===== config.mk =====
export PLATFORM = ihp-sg13g2
export DESIGN_NAME = ula_operand_loader
export DESIGN_NICKNAME = d
export VERILOG_FILES = /design/src/rtl/ula_operand_loader.sv
export SDC_FILE = /design/constraint.sdc
export NUM_CORES = 1
export LEC_CHECK = 0
export BUFFER_PORTS_ARGS = -buffer_cell sg13g2_buf_4
export CAP_MARGIN = 20
export CORE_ASPECT_RATIO = 1.5
export CORE_UTILIZATION = 42
export CTS_CLUSTER_SIZE = 8
export DETAILED_ROUTE_END_ITERATION = 16
export GPL_TIMING_DRIVEN = 0
export PLACE_DENSITY = 0.71
export SYNTH_ARGS = -nofsm -noshare
export SYNTH_HDL_FRONTEND = slang
export SYNTH_SLANG_ARGS = --single-unit

===== constraint.sdc =====
create_clock -name clk -period 2.05 [get_ports clk]
set_clock_uncertainty 0.05 [all_clocks]
set_input_delay 0.5125 -clock clk [delete_from_list [all_inputs] [get_ports clk]]
set_output_delay 0.5125 -clock clk [all_outputs]
set_load 0.02 [all_outputs]

===== src/rtl/ula_operand_loader.sv =====
// ula_operand_loader: byte-serial opcode/A/B loader driving the ULA logic blocks; optional idle timeout under ULA_LOADER_TIMEOUT_EN.
module ula_operand_loader #(
  parameter int DATA_W = 8,
  parameter int NUM_OPS = 5
`ifdef ULA_LOADER_TIMEOUT_EN
  , parameter int TIMEOUT_CYCLES = 255
`endif
) (
  input  logic              clk,
  input  logic              rst,
  input  logic [DATA_W-1:0] in_data,
  input  logic              in_valid,
  output logic              in_ready,
  output logic [DATA_W-1:0] ula_a,
  output logic [DATA_W-1:0] ula_b,
  output logic [NUM_OPS-1:0] op_sel,
  input  logic [15:0]       ula_result,
  input  logic              ula_zero,
  output logic [15:0]       res_data,
  output logic              res_zero,
  output logic              res_valid,
  input  logic              res_ready,
  output logic              err_illegal,
`ifdef ULA_LOADER_TIMEOUT_EN
  output logic              err_timeout,
`endif
  output logic [15:0]       op_count
);
  localparam int OPW = $clog2(NUM_OPS);
  typedef enum logic [2:0] {S_OP, S_A, S_B, S_EXEC, S_RESULT} state_t;
  state_t state, next;
  logic [OPW-1:0] opcode;
  logic xfer, legal, tmo, loading;
  assign loading = state == S_A || state == S_B;
  assign in_ready = !rst && (state == S_OP || loading);
  assign xfer = in_valid && in_ready;
  assign legal = in_data < DATA_W'(NUM_OPS);
  assign res_valid = state == S_RESULT;
  assign op_sel = state == S_EXEC ? NUM_OPS'(1) << opcode : '0;
`ifdef ULA_LOADER_TIMEOUT_EN
  localparam int TW = $clog2(TIMEOUT_CYCLES + 1);
  logic [TW-1:0] tcnt;
  assign tmo = loading && !xfer && tcnt == TW'(TIMEOUT_CYCLES - 1);
  always_ff @(posedge clk or posedge rst) begin
    if (rst) begin
      tcnt <= '0;
      err_timeout <= 1'b0;
    end else begin
      err_timeout <= tmo;
      tcnt <= (!loading || xfer || next != state) ? '0 : tcnt + 1'b1;
    end
  end
`else
  assign tmo = 1'b0;
`endif
  always_ff @(posedge clk or posedge rst) begin
    if (rst) state <= S_OP;
    else state <= next;
  end
  always_comb begin
    next = state;
    case (state)
      S_OP:     next = xfer && legal ? S_A : S_OP;
      S_A:      next = xfer ? S_B : tmo ? S_OP : S_A;
      S_B:      next = xfer ? S_EXEC : tmo ? S_OP : S_B;
      S_EXEC:   next = S_RESULT;
      S_RESULT: next = res_ready ? S_OP : S_RESULT;
      default:  next = S_OP;
    endcase
  end
  always_ff @(posedge clk or posedge rst) begin
    if (rst) begin
      opcode <= '0;
      ula_a <= '0;
      ula_b <= '0;
      res_data <= '0;
      res_zero <= 1'b0;
      err_illegal <= 1'b0;
      op_count <= '0;
    end else begin
      err_illegal <= state == S_OP && xfer && !legal;
      if (state == S_OP && xfer && legal) opcode <= in_data[OPW-1:0];
      if (state == S_A && xfer) ula_a <= in_data;
      if (state == S_B && xfer) ula_b <= in_data;
      if (state == S_EXEC) begin
        res_data <= ula_result;
        res_zero <= ula_zero;
      end
      if (state == S_RESULT && res_ready) op_count <= op_count + 16'd1;
    end
  end
endmodule


===== ihp-sg13g2_excerpts/config.mk =====
# Some lines of ihp-sg13g2/config.mk
# The design's config.mk overrides what is set with ?=.
export DONT_USE_CELLS += \
sg13g2_lgcp_1 \
sg13g2_sighold \
sg13g2_slgcp_1 \
sg13g2_dfrbp_2
export MIN_ROUTING_LAYER    ?= Metal2
export MAX_ROUTING_LAYER    ?= Metal5

===== ihp-sg13g2_excerpts/tech.lef =====
# Some lines of ihp-sg13g2/lef/sg13g2_tech.lef
LAYER Metal1
  TYPE ROUTING ;
  DIRECTION HORIZONTAL ;
  PITCH 0.42 ;
  WIDTH 0.16 ;
END Metal1
LAYER Metal2
  TYPE ROUTING ;
  DIRECTION VERTICAL ;
  PITCH 0.48 ;
  WIDTH 0.20 ;
END Metal2
LAYER Metal3
  TYPE ROUTING ;
  DIRECTION HORIZONTAL ;
  PITCH 0.42 ;
  WIDTH 0.20 ;
END Metal3
LAYER Metal4
  TYPE ROUTING ;
  DIRECTION VERTICAL ;
  PITCH 0.48 ;
  WIDTH 0.20 ;
END Metal4
LAYER Metal5
  TYPE ROUTING ;
  DIRECTION HORIZONTAL ;
  PITCH 0.42 ;
  WIDTH 0.20 ;
END Metal5
# Some lines of ihp-sg13g2/lef/sg13g2_stdcell.lef
SITE CoreSite
  CLASS CORE ;
  SIZE 0.48 BY 3.78 ;
END CoreSite

===== ihp-sg13g2_excerpts/setRC.tcl =====
# Some lines of ihp-sg13g2/setRC.tcl
# kohm/um and pF/um, for estimates until the routed wires are extracted.
set_layer_rc -layer Metal2 -resistance 2.53519E-03 -capacitance 1.69121E-04
set_layer_rc -layer Metal3 -resistance 1.54329E-03 -capacitance 1.82832E-04
set_layer_rc -layer Metal4 -resistance 6.31424E-04 -capacitance 1.66454E-04
set_layer_rc -layer Metal5 -resistance 6.84051E-04 -capacitance 8.57431E-05
set_wire_rc -signal -resistance 2.07259E-03 -capacitance 1.73072E-04
set_wire_rc -clock -resistance 2.48603E-03 -capacitance 1.44812E-04

===== ihp-sg13g2_excerpts/cells.lib =====
/* An excerpt, not the whole library; the values are those that the flow read. It holds, for a
   selection of cell families, the type with the most instances after synthesis of the first run. It
   also covers part of the worst setup path after layout of the first run. Delay tables are given
   for some arcs of that path, cut to the rows and columns near its slews and loads. The other
   tables are samples, cut to their first index points. Everything else is left out. */
/* ihp-sg13g2/lib/sg13g2_stdcell_typ_1p20V_25C.lib */
library (sg13g2_stdcell_typ_1p20V_25C) {
  delay_model : table_lookup;
  capacitive_load_unit (1,pf);
  leakage_power_unit : "1pW";
  time_unit : "1ns";
  voltage_unit : "1V";
  nom_temperature : 25;
  nom_voltage : 1.2;
  operating_conditions (sg13g2_stdcell_typ_1p20V_25C) {
    process : 1;
    temperature : 25;
    voltage : 1.2;
  }
  power_lut_template (POWER_7x7ds1) {
    variable_1 : input_transition_time;
    variable_2 : total_output_net_capacitance;
  }
  lu_table_template (TIMING_DELAY_7x7ds1) {
    variable_1 : input_net_transition;
    variable_2 : total_output_net_capacitance;
  }
  power_lut_template (passive_POWER_7x1ds1) {
    variable_1 : input_transition_time;
  }
  cell (sg13g2_buf_4) {
    area : 14.5152;
    pin (X) {
      direction : "output";
      function : "A";
      max_capacitance : 1.2;
      timing () {
        related_pin : "A";
        timing_sense : positive_unate;
        timing_type : combinational;
        cell_rise (TIMING_DELAY_7x7ds1) {
          index_1 ("0.0966, 0.174, 0.3294");
          index_2 ("0.001, 0.0936");
          values ( \
            "0.112562, 0.189354", \
            "0.142069, 0.221334", \
            "0.186016, 0.270647" \
          );
        }
      }
    }
    pin (A) {
      direction : "input";
      capacitance : 0.00370215;
    }
  }
  cell (sg13g2_dfrbpq_1) {
    area : 48.9888;
    cell_leakage_power : 510.516;
    pin (Q) {
      direction : "output";
      function : "IQ";
      max_capacitance : 0.3;
    }
    pin (CLK) {
      direction : "input";
      capacitance : 0.00276968;
      internal_power () {
        rise_power (passive_POWER_7x1ds1) {
          index_1 ("0.0186, 0.0966, 0.174");
          values ( \
            "0.0110468, 0.0106605, 0.0106869" \
          );
        }
      }
    }
    pin (D) {
      direction : "input";
      capacitance : 0.00141962;
    }
    pin (RESET_B) {
      direction : "input";
      capacitance : 0.00508666;
    }
    ff (IQ,IQN) {
      clear : "RESET_B'";
      clocked_on : "CLK";
      next_state : "D";
    }
  }
  cell (sg13g2_inv_4) {
    area : 10.8864;
    pin (Y) {
      direction : "output";
      function : "!(A)";
      max_capacitance : 1.2;
      timing () {
        related_pin : "A";
        timing_sense : negative_unate;
        timing_type : combinational;
        cell_rise (TIMING_DELAY_7x7ds1) {
          index_1 ("0.0186, 0.0966");
          index_2 ("0.001, 0.0936, 0.156");
          values ( \
            "0.01671, 0.0844096, 0.127816", \
            "0.031066, 0.126824, 0.17191" \
          );
        }
      }
    }
    pin (A) {
      direction : "input";
      capacitance : 0.0112211;
    }
  }
  cell (sg13g2_mux2_1) {
    area : 18.144;
    cell_leakage_power : 246.339;
    pin (X) {
      direction : "output";
      function : "(!S*A0)+(S*A1)";
      max_capacitance : 0.3;
      internal_power () {
        related_pin : "S";
        rise_power (POWER_7x7ds1) {
          index_1 ("0.0186, 0.0966, 0.174");
          index_2 ("0.001, 0.0234, 0.039");
          values ( \
            "0.00907677, 0.00945737, 0.00948487", \
            "0.00898543, 0.00934673, 0.00940513", \
            "0.00895423, 0.00924473, 0.00930633" \
          );
        }
      }
    }
    pin (A0) {
      direction : "input";
      capacitance : 0.00278055;
    }
    pin (A1) {
      direction : "input";
      capacitance : 0.00288461;
    }
    pin (S) {
      direction : "input";
      capacitance : 0.00505031;
    }
  }
  cell (sg13g2_nand3_1) {
    area : 9.072;
    pin (Y) {
      direction : "output";
      function : "!(A*B*C)";
      max_capacitance : 0.3;
      timing () {
        related_pin : "C";
        timing_sense : negative_unate;
        timing_type : combinational;
        cell_fall (TIMING_DELAY_7x7ds1) {
          index_1 ("0.0186, 0.0966");
          index_2 ("0.001, 0.0234");
          values ( \
            "0.0571511, 0.192513", \
            "0.0828929, 0.223763" \
          );
        }
      }
    }
    pin (A) {
      direction : "input";
      capacitance : 0.00287977;
    }
    pin (B) {
      direction : "input";
      capacitance : 0.00300949;
    }
    pin (C) {
      direction : "input";
      capacitance : 0.00297917;
    }
  }
  cell (sg13g2_nor4_1) {
    area : 10.8864;
    pin (Y) {
      direction : "output";
      function : "!(A+B+C+D)";
      max_capacitance : 0.3;
      timing () {
        related_pin : "D";
        timing_sense : negative_unate;
        timing_type : combinational;
        cell_rise (TIMING_DELAY_7x7ds1) {
          index_1 ("0.0186, 0.0966");
          index_2 ("0.001, 0.0234");
          values ( \
            "0.0712824, 0.340684", \
            "0.0957404, 0.36616" \
          );
        }
      }
    }
    pin (A) {
      direction : "input";
      capacitance : 0.00298675;
    }
    pin (B) {
      direction : "input";
      capacitance : 0.003003;
    }
    pin (C) {
      direction : "input";
      capacitance : 0.00297233;
    }
    pin (D) {
      direction : "input";
      capacitance : 0.00283259;
    }
  }
  cell (sg13g2_xnor2_1) {
    area : 14.5152;
    cell_leakage_power : 194.767;
    pin (Y) {
      direction : "output";
      function : "!(A^B)";
      max_capacitance : 0.3;
    }
    pin (A) {
      direction : "input";
      capacitance : 0.00562179;
    }
    pin (B) {
      direction : "input";
      capacitance : 0.00508831;
    }
  }
}

Word level (Yosys, flattened, before mapping)
Cells that the tools add are included.
W data, S select, Z words.
- word-level logic and storage cells: 35
- flip-flop bits (word level): 56
- output and inout bits: 57
- input port bits: 29
- reductions and logical operators: 14
- eq/ne operators: 4
- add/sub/neg operators: 1
- multiplexer cells: 6
- shift operators: 1
- order comparisons: 1
- operators by type and width (operator ; count):
    $add A16 B1 Y16 const B ; 1
    $pmux W3 S5 ; 1
    $logic_and A1 B1 Y1 ; 9
    $lt A8 B3 Y1 const B ; 1
    $eq A3 B2 Y1 const B ; 2
    $mux W5 ; 1
    $shl A1 B3 Y5 const A ; 1
    $eq A3 B1 Y1 const B ; 1
    $eq A3 B3 Y1 const B ; 1
    $logic_not A3 Y1 ; 1
    $mux W3 ; 1
    $logic_not A1 Y1 ; 2
    $logic_or A1 B1 Y1 ; 2
    $mux W1 ; 2
    $mux W2 ; 1

Longest topological paths before layout
Gate-level depths: netlist of the first run.
- depth in word-level cells: 8
- gate-level depth with buffers: 5
- mapped depth without buffers: 5

Least setup slack after synthesis of the first run
OpenSTA, ideal clock, no wires.
- path type: input port to output port
- from: input port rst
- to: output port in_ready
- stages on the path: 3
- buffers on the path: 0
- arrival time: 1.700 ns
- data required time: 1.487 ns
- slack: -0.212 ns
- cell sequence: inv_1 -> nand2_1 -> a21oi_1
- longest elaborated chain between the ends: 2
- RTL lines (what ; line ; text):
    from (decl) ; 10 ; input logic rst,
    $logic_not A1 Y1 (no line) ; - ;
    $logic_and A1 B1 Y1 ; 35 ; assign in_ready = !rst && (state == S_OP || loading);
    to (decl) ; 13 ; output logic in_ready,
Every way passes these cells.

Final worst setup path of the first run
- from: register state[2]
- to: output port op_sel[4]
- longest elaborated chain between the ends: 2
- RTL lines (what ; line ; text):
    from (decl) ; 31 ; state_t state, next;
    from (signal assigned) ; 58 ; else state <= next;
    $eq A3 B2 Y1 ; 39 ; assign op_sel = state == S_EXEC ? NUM_OPS'(1) << opcode : '0;
    $mux W5 ; 39 ;
    to (decl) ; 16 ; output logic [NUM_OPS-1:0] op_sel,
Every way passes these cells.

Cells and area after synthesis of the first run, for the excerpt's cell types
- instances and area (cell ; count ; area of all instances (sq um)):
    dfrbpq_1 ; 56 ; 2743.4
    mux2_1 ; 36 ; 653.2
    xnor2_1 ; 11 ; 159.7
    nand3_1 ; 7 ; 63.5
    nor4_1 ; 3 ; 32.7
    buf_4 ; 1 ; 14.5
    inv_4 ; 1 ; 10.9
    other types (20) ; 62 ; 606.0
    total ; 177 ; 4283.8

Cell delays on the worst setup path of the routed design of the first run
Loads are pin plus wire capacitance. Wire resistance can move a delay away from a plain table lookup.
- path type: flip-flop to output port
- clock arrival at the launching flip-flop: 0.2324 ns
- arcs (cell ; arc ; edges ; input wire delay (ns) ; input transition (ns) ; fanout ; load (pF) ; cell delay (ns)):
    dfrbpq_1 ; CLK -> Q ; rise -> fall ; 0.0000 ; 0.0468 ; 5 ; 0.0266 ; 0.2296
    inv_4 ; A -> Y ; fall -> rise ; 0.0003 ; 0.0872 ; 6 ; 0.0309 ; 0.0590
    nand3_1 ; C -> Y ; rise -> fall ; 0.0003 ; 0.0486 ; 1 ; 0.0040 ; 0.0853
    buf_1 ; A -> X ; fall -> fall ; 0.0000 ; 0.0755 ; 4 ; 0.0203 ; 0.1249
    buf_1 ; A -> X ; fall -> fall ; 0.0002 ; 0.0715 ; 3 ; 0.0228 ; 0.1296
    buf_2 ; A -> X ; fall -> fall ; 0.0001 ; 0.0783 ; 8 ; 0.0449 ; 0.1481
    nor4_1 ; D -> Y ; fall -> rise ; 0.0004 ; 0.0818 ; 1 ; 0.0072 ; 0.1655
    buf_4 ; A -> X ; rise -> rise ; 0.0001 ; 0.1789 ; 1 ; 0.0262 ; 0.1650
- arrival time: 1.3412 ns
- data required time: 1.4875 ns
- slack: 0.1463 ns

==> results of run 1 <==
[per-stage QoR]
step / hold slack (ps) / setup TNS [ps] / cells / power, µW
4_1_cts: 235 / 0 / 283 / 3460
2_1_floorplan: 266 / 0 / 177 / 2550
3_5_place_dp: 222 / 0 / 274 / 3090
6_report: 235 / 0 / 283 / 3420
3_3_place_gp: 219 / -21.1 / 262 / 3070
5_1_grt: 248 / 0 / 283 / 3570
[area by class of cell]
cell class | instances | area (µm²) | area share, %
buffer | 5 | 47.2 | 0.822
clock buffer | 9 | 131 | 2.28
inverter | 10 | 61.7 | 1.07
multi-input combinational | 106 | 1430 | 25.0
sequential | 56 | 2740 | 47.8
timing repair buffer | 97 | 1320 | 23.0
[sequential cells by signal, indices dropped and copies added, names as in the netlist]
signal	flops
op_count	16
res_data	16
ula_a	8
ula_b	8
opcode	3
state	3
err_illegal	1
res_zero	1
[how the worst min path moves through the flow]
stage,from,endpoint,slack (ps),cells after the start
detailed placement,op_count[15],op_count[15],220,1
floorplan,op_count[15],op_count[15],270,1
global route,op_count[15],op_count[15],250,1
global placement,op_count[15],op_count[15],220,1
finish,op_count[15],op_count[15],240,1
CTS,op_count[15],op_count[15],230,1
[worst reg2reg max path, stage delays in order, from the launching register on]
cell and delay, ps:
dfrbpq_1 250, inv_4 60, nand3_1 50, buf_1 120
buf_2 120, buf_1 210, mux2_1 220
[cell usage in the layout (no fill, tap or decap), types with 4 or more instances in the layout]
cell type  instances
nor3_1             6
nor2_1             7
buf_1             13
xor2_1             5
nand4_1            4
nand3_1            7
inv_1              8
mux2_1            36
buf_4             95
xnor2_1           11
nand2_1            6
dfrbpq_1          56
[per-layer routing]
layer	vias to the layer above	track usage (%)	wire, µm
Metal1	875	-	-
Metal2	712	15.9	4480
Metal3	6	9.61	3640
Metal4	0	0	41
Metal5	-	0	0
[kinds of logic after synthesis]
group | synth area share, %
muxes | 15.2
xor gates and xnor gates | 5.42
AOI/OAI and AO/OA | 1.10
and+or+nand+nor | 11.7
buffers and inverters | 2.50
DFF | 64.0
[power groups by stage]
stage | combinational, µW | clock [µW] | sequential, µW
2_1_floorplan | 262 | 0 | 2280
3_3_place_gp | 941 | 0 | 2130
3_5_place_dp | 962 | 0 | 2130
4_1_cts | 961 | 387 | 2120
5_1_grt | 1000 | 421 | 2140
6_report | 938 | 373 | 2110
[repair_timing]
action                                  4_1_cts  5_1_grt
endpoints found under the setup margin        0        3
resized for setup                             0        1
setup buffers                                 0        0
==> flow_summary.toml, run 1 <==
[status]
outcome = "finished, final reports clean"

[pwr]
p_sw_uw = 768
power_frac_comb_pct = 27.4
power_frac_seq_pct = 61.7
sw_frac_of_total_pct = 22.4
internal-power_uw = 2660
powerDensity_nw_per_um2 = 597
p_clk_share_pct = 10.9
leakagePower_uw = 0.307
ir_drop_uv = 4400

[cts]
holdBufCountCts = 0
clock_latency_ps = 230
cts.path.max_buffers = 2
cts.htree.levels = 3
cts_tree = "done"
cts_buffers = 9
clock_sinks = 56
cts_root_buf = "buf_4"
clk_pin_slew_ps = 50

[worst_setup_path]
path_delay_family = "buffers and inverters"
end_kind = "primary output"
cp_slowest_stage_delay_ps = 230
startpoint_type = "flip-flop"
arrival_ps = 1340
critPathCapture = "op_sel[4]"
worstPathRequired_ps = 1490
startpoint = "state[2]"
cpMaxStageDelayCell = "dfrbpq_1"
r2r-start = "state[2]"
cp_max_fo = 8
worstPathCellList = "inv_4, nand3_1, buf_1, buf_1, buf_2, nor4_1, buf_4"
timing.rr.end = "res_data[8]"
cpMostUsedCell = "buf_1"
critPathKind = "reg -> out"
crit_buf_inv = 5
cp.depth = 7
r2r_setup_slack_ps = 860
worstRegToRegCells = 6

[grt]
grt.total_usage_pct = 6.21
grt_pass1_wl_um = 12500
grt.overflow.total = 0
grt_pass1_vias = 1834
grt_max_degree = 9
antenna_found_initial = 0

[detailed_routing]
wirelength_um = 8170
drc = 0
antenna_left = 0
vias = 1593
wl_per_cell_um = 28.9
avgViaCountPerCell = 5.63
dr.pass1.iters = 4
drtIter0Drc = 85

[synthesis]
ys.flop_type = "dfrbpq_1"
yosysTopAreaCell = "dfrbpq_1"
synth.most_common_cell = "dfrbpq_1"
synth_seq_cells = 56
synth_commonest_cells = "dfrbpq_1, mux2_1, xnor2_1, inv_1"
synth_nets = 206
synth_cells = 177
synth_top_area_share_pct = 64.0
yosysWarningCount = 1
avgSynthCellArea_um2 = 24.2
synth_area_leaders = "dfrbpq_1, mux2_1, xnor2_1"
ys_seq_area_share_pct = 64.0
synthesis.area_um2 = 4280
synth_cell_types = 27

[timing]
relSlewSlack_pct = 86.5
setup_violations = 0
drv_fanout = 0
min_period_ps = 1900
max_freq_mhz = 525
final_hold_viol_count = 0
finalCritPeriodShare_pct = 92.9
tightest_slew_ps = 337
drv_slew = 0
setup_slack_ps = 146
rsz0062_at_grt = "false"

[die]
start_util_pct = 43.1
tap_cells = 0
core_um2 = 9930
fp.dieH_um = 159
io_pins = 86
num_rows = 32
dieArea_um2 = 18600
die_w_um = 117

[run]
maxCapViolations = 0

[cells_and_area]
fin_area_um2 = 5740
diodes = 0
drive_above_1_share_pct = 37.5
area_growth_pct = 34.0
final_nets = 314
fillers = 507
fin_util_pct = 57.8

[placement]
port-buffer-count = 85
post_dp_cell_area_um2 = 5610
dp_hpwl_um = 6660
place.gp.congestion = 0.545
pre_cts_ws_ps = 208

[hold_path]
hold_path.class = "reg -> reg"
(Power assumes the default switching activity.)
==> inputs of run 2 (changes only) <==
--- a/config.mk
+++ b/config.mk
@@ -7,7 +7,6 @@
 export LEC_CHECK = 0
 export BUFFER_PORTS_ARGS = -buffer_cell sg13g2_buf_4
 export CAP_MARGIN = 20
-export CORE_ASPECT_RATIO = 1.5
 export CORE_UTILIZATION = 42
 export CTS_CLUSTER_SIZE = 8
 export DETAILED_ROUTE_END_ITERATION = 16
==> run 2 against run 1 <==
  * Sequential power hardly changed
  * Flip-flop and latch count stayed put
  * Fmax is 1.3% lower
  * Non-clock buffer count is 1 higher
  * Die area is 0.79% lower
  * Sequential share of layout area is 0.075 points lower
  * Largest cell class unchanged
  * Largest power group unchanged
==> flow_summary.toml, run 2 (synthesis gave the netlist of run 1 again) <==
[status]
outcome = "finished, final reports clean"

[worst_setup_path]
cp_slowest_stage_delay_ps = 180
cp_max_fo = 8
end_kind = "primary output"
critPathKind = "in -> out"
worstPathRequired_ps = 1490
worstPathCellList = "buf_4, inv_2, buf_1, buf_2, buf_2, nand2_1, a21oi_1, buf_4"
r2r_setup_slack_ps = 860
path_delay_family = "buffers and inverters"
arrival_ps = 1370
cpMaxStageDelayCell = "buf_2"
crit_buf_inv = 6
startpoint_type = "input port"

[timing]
min_period_ps = 1930
timing.hold.ws_ps = 236
drv_fanout = 0
setup_violations = 0
rsz0062_at_grt = "false"
tightest_slew_ps = 292
max_freq_mhz = 518
final_hold_viol_count = 0
drv_slew = 0
relSlewSlack_pct = 88.3
finalCritPeriodShare_pct = 94.1
setup_slack_ps = 121

[die]
die_w_um = 136
dieArea_um2 = 18500
core_um2 = 9860
fp.dieH_um = 136
io_pins = 86
num_rows = 26
tap_cells = 0
start_util_pct = 43.4

[cells_and_area]
final_cell_mix = "buf_4, dfrbpq_1, mux2_1"
final_nets = 315
fin_cells = 284
layout_commonest_cell = "buf_4"
drive_above_1_share_pct = 37.7
fin_area_um2 = 5750
fin_util_pct = 58.3
area_growth_pct = 34.2
largestRegisters = "op_count x16, res_data x16"
diodes = 0

[placement]
pre_cts_ws_ps = -55.6
port-buffer-count = 85
place_inst = 275
dp_hpwl_um = 6510
post_dp_cell_area_um2 = 5610
place.gp.congestion = 0.491

[pwr]
leakagePower_uw = 0.301
powerDensity_nw_per_um2 = 596
power_frac_seq_pct = 61.4
sw_frac_of_total_pct = 22.5
ir_drop_uv = 3070
p_sw_uw = 770
internal-power_uw = 2660
p_clk_share_pct = 11.1
power_frac_comb_pct = 27.5

[cts]
holdBufCountCts = 0
cts.htree.levels = 3
cts.path.max_buffers = 2
clock_sinks = 56
cts_buffers = 9
cts_tree = "done"
cts_root_buf = "buf_4"
post-cts-setup-buffer-count = 0
clk_pin_slew_ps = 50
clock_latency_ps = 230

[grt]
grt.overflow.total = 0
antenna_found_initial = 0
grt_pass1_wl_um = 12200
grt_pass1_vias = 1741
grt_max_degree = 9
grt.total_usage_pct = 6.17

[detailed_routing]
drc = 0
drtIter0Drc = 106
avgViaCountPerCell = 5.61
wl_per_cell_um = 28.3
antenna_left = 0
dr.pass1.iters = 4
wirelength_um = 8050
vias = 1593

[run]
maxCapViolations = 0

[hold_path]
hold_path.class = "reg -> reg"
[run 2: power groups by stage]
stage	clock [µW]	sequential [µW]	combinational [µW]
after floorplan	0	2280	262
after global placement	0	2120	945
after detailed placement	0	2130	959
after CTS	396	2110	959
after global routing	438	2140	1000
final	381	2110	941
[run 2: final cells by class]
type	instances	area, µm²
fillers	504	4110
multi-input cells	106	1430
repair buffers	98	1330
clock buffers	9	131
flip-flops and latches	56	2740
inverters	10	61.7
plain buffers	5	47.2
[run 2: final timing paths]
kind | from | depth (start not counted) | end
setup reg to reg | state[2] | 6 | res_data[12]
min in group asynchronous | rst | 3 | res_zero
max in group asynchronous | rst | 5 | ula_b[5]
setup / recovery | rst | 8 | in_ready
hold / removal | op_count[15] | 1 | op_count[15]
hold reg to reg | op_count[15] | 1 | op_count[15]
[run 2: layer usage]
metal   share of wire [%]  GRT usage (%)  vias to the layer above  wire [µm]
Metal5                  0              0                        -          0
Metal3                 44           9.59                        6       3570
Metal2                 55           15.8                      711       4460
Metal1                  -              -                      876          -
Metal4              0.099              0                        0          8
[run 2: worst reg2reg max path: stages, from the launching register on]
cell	delay (ps)
dfrbpq_1	260
inv_4	70
nand3_1	50
buf_1	110
buf_2	110
buf_1	220
mux2_1	220
[run 2: timing repair]
item / in CTS / in global routing
resized for setup: 1 / 1
endpoints found under the setup margin: 1 / 1
pin swaps: 0 / 0
[run 2: through the flow]
stage | setup TNS [ps] | power [µW]
floorplan | 0 | 2550
global placement | -34.1 | 3070
detailed placement | -55.6 | 3090
CTS | 0 | 3470
global route | 0 | 3580
finish | 0 | 3430
==> inputs of run 3 (changes only) <==
--- a/config.mk
+++ b/config.mk
@@ -5,13 +5,14 @@
 export SDC_FILE = /design/constraint.sdc
 export NUM_CORES = 1
 export LEC_CHECK = 0
-export BUFFER_PORTS_ARGS = -buffer_cell sg13g2_buf_4
+export ABC_CLOCK_PERIOD_IN_PS = 2050
 export CAP_MARGIN = 20
 export CORE_UTILIZATION = 42
 export CTS_CLUSTER_SIZE = 8
 export DETAILED_ROUTE_END_ITERATION = 16
+export DONT_BUFFER_PORTS = 1
 export GPL_TIMING_DRIVEN = 0
-export PLACE_DENSITY = 0.71
+export PLACE_DENSITY = 0.61
 export SYNTH_ARGS = -nofsm -noshare
 export SYNTH_HDL_FRONTEND = slang
 export SYNTH_SLANG_ARGS = --single-unit
==> run 3 against run 2 <==
  * Setup slack gained 55 ps
  * Wire length grew 0.53%
  * Hold slack gained 64 ps
  * Non-clock buffer count shrank 86
  * Largest power group unchanged
  * Sequential power grew 11%
  * Utilization shrank 12 points
  * Count of clock-buffer cells in the layout is the same
  * First-iteration DRC count shrank 46%
  * Die area is the same
==> flow_summary.toml, run 3 (synthesis gave the netlist of run 1 again) <==
[die]
die_w_um = 136
tap_cells = 0
dieArea_um2 = 18500
fp.dieH_um = 136
io_pins = 86
start_util_pct = 43.4
num_rows = 26
core_um2 = 9860

[grt]
grt_pass1_vias = 1501
grt.total_usage_pct = 6.06
grt.overflow.total = 0
grt_pass1_wl_um = 11900
antenna_found_initial = 0
grt_max_degree = 9

[cts]
cts.htree.levels = 3
holdBufCountCts = 0
cts_tree = "done"
cts_resized = 0
clk_pin_slew_ps = 50
clock_latency_ps = 230
cts_buffers = 9
post-cts-setup-buffer-count = 0
clock_sinks = 56
cts_root_buf = "buf_4"
cts.path.max_buffers = 2

[worst_setup_path]
r2r-start = "state[2]"
cpMaxStageDelayCell = "nor4_2"
crit_buf_inv = 4
end_kind = "primary output"
cp_slowest_stage_delay_ps = 270
cp_max_fo = 8
startpoint_type = "flip-flop"
worstRegToRegCells = 6
arrival_ps = 1310
worstPathCellList = "inv_4, nand3_1, buf_1, buf_1, buf_1, nor4_2"
timing.rr.end = "res_data[7]"
worstPathRequired_ps = 1490
critPathKind = "reg -> out"
path_delay_family = "buffers and inverters"
cpMostUsedCell = "buf_1"
r2r_setup_slack_ps = 810

[cells_and_area]
diodes = 0
drive_above_1_share_pct = 11.6
area_growth_pct = 5.89
layout_commonest_cell = "dfrbpq_1"
fillers = 569
fin_cells = 198
largestRegisters = "op_count x16, res_data x16"
final_cell_mix = "dfrbpq_1, mux2_1, buf_1"
final_nets = 229

[timing]
relSlewSlack_pct = 87.9
rsz0062_at_grt = "false"
final_hold_viol_count = 0
min_period_ps = 1870
max_freq_mhz = 534
drv_slew = 0
setup_violations = 0
setup_slack_ps = 176
tightest_slew_ps = 304
finalCritPeriodShare_pct = 91.4
tns_ps = 0
drv_fanout = 0

[pwr]
powerDensity_nw_per_um2 = 671
leakagePower_uw = 0.353
ir_drop_uv = 5790
finalPower_uw = 3050

[placement]
place_inst = 189
pre_cts_ws_ps = 243
place.gp.congestion = 0.551
port-buffer-count = 0
dp_hpwl_um = 6590

[detailed_routing]
avgViaCountPerCell = 7.09
vias = 1404
drtIter0Drc = 57
antenna_left = 0
wl_per_cell_um = 40.8
dr.pass1.iters = 4
drc = 0
wirelength_um = 8090

[hold_path]
hp-start = "op_count[15]"
holdPathStages = 1
hold_path.class = "reg -> reg"
min_to = "op_count[15]"

[status]
outcome = "finished, final reports clean"

[run]
maxCapViolations = 0
## run 3: changes by cell type in the layout (fill, tap and decap cells not counted)
cell | before | now
buf_4 | 95 | 10
nor4_1 | 3 | 0
buf_2 | 4 | 2
buf_1 | 13 | 14
nor4_2 | 2 | 5
## run 3: power by group
group          switching (µW)  internal, µW
Clock                     214           162
Combinational             121           197
Sequential                389          1960
## run 3: worst max path at each step
stage                     startpoint   endpoint  slack, ps  cells after the start
after global placement           rst   in_ready         70                      3
final                       state[2]  op_sel[4]        180                      6
after global routing        state[2]  op_sel[4]         30                      6
after detailed placement         rst   in_ready        240                      5
after floorplan                  rst   in_ready        250                      3
after CTS                   state[2]  op_sel[0]         20                      6
## run 3: through the flow
stage / hold WS (ps) / instance area [µm²] / utilization (%)
2_1_floorplan: 266 / 4290 / -
3_3_place_gp: 290 / 4290 / 43.5
3_5_place_dp: 296 / 4370 / 44.4
4_1_cts: 307 / 4500 / 45.7
5_1_grt: 291 / 4540 / 46.0
6_report: 300 / 4540 / 46.0
## run 3: area by class of cell
| class | instances | area [µm²] | area share (%) |
|---|---|---|---|
| Multi-Input combinational cell | 106 | 1470 | 32.3 |
| Timing Repair Buffer | 12 | 87.1 | 1.92 |
| Inverter | 10 | 61.7 | 1.36 |
| Buffer | 5 | 47.2 | 1.04 |
| Clock buffer | 9 | 131 | 2.88 |
| Sequential cell | 56 | 2740 | 60.5 |
## run 3: layer usage
metal	track usage, %	wire length, µm
Metal2	15.5	4410
Metal3	9.24	3490
Metal4	0.229	188
Metal5	0	0
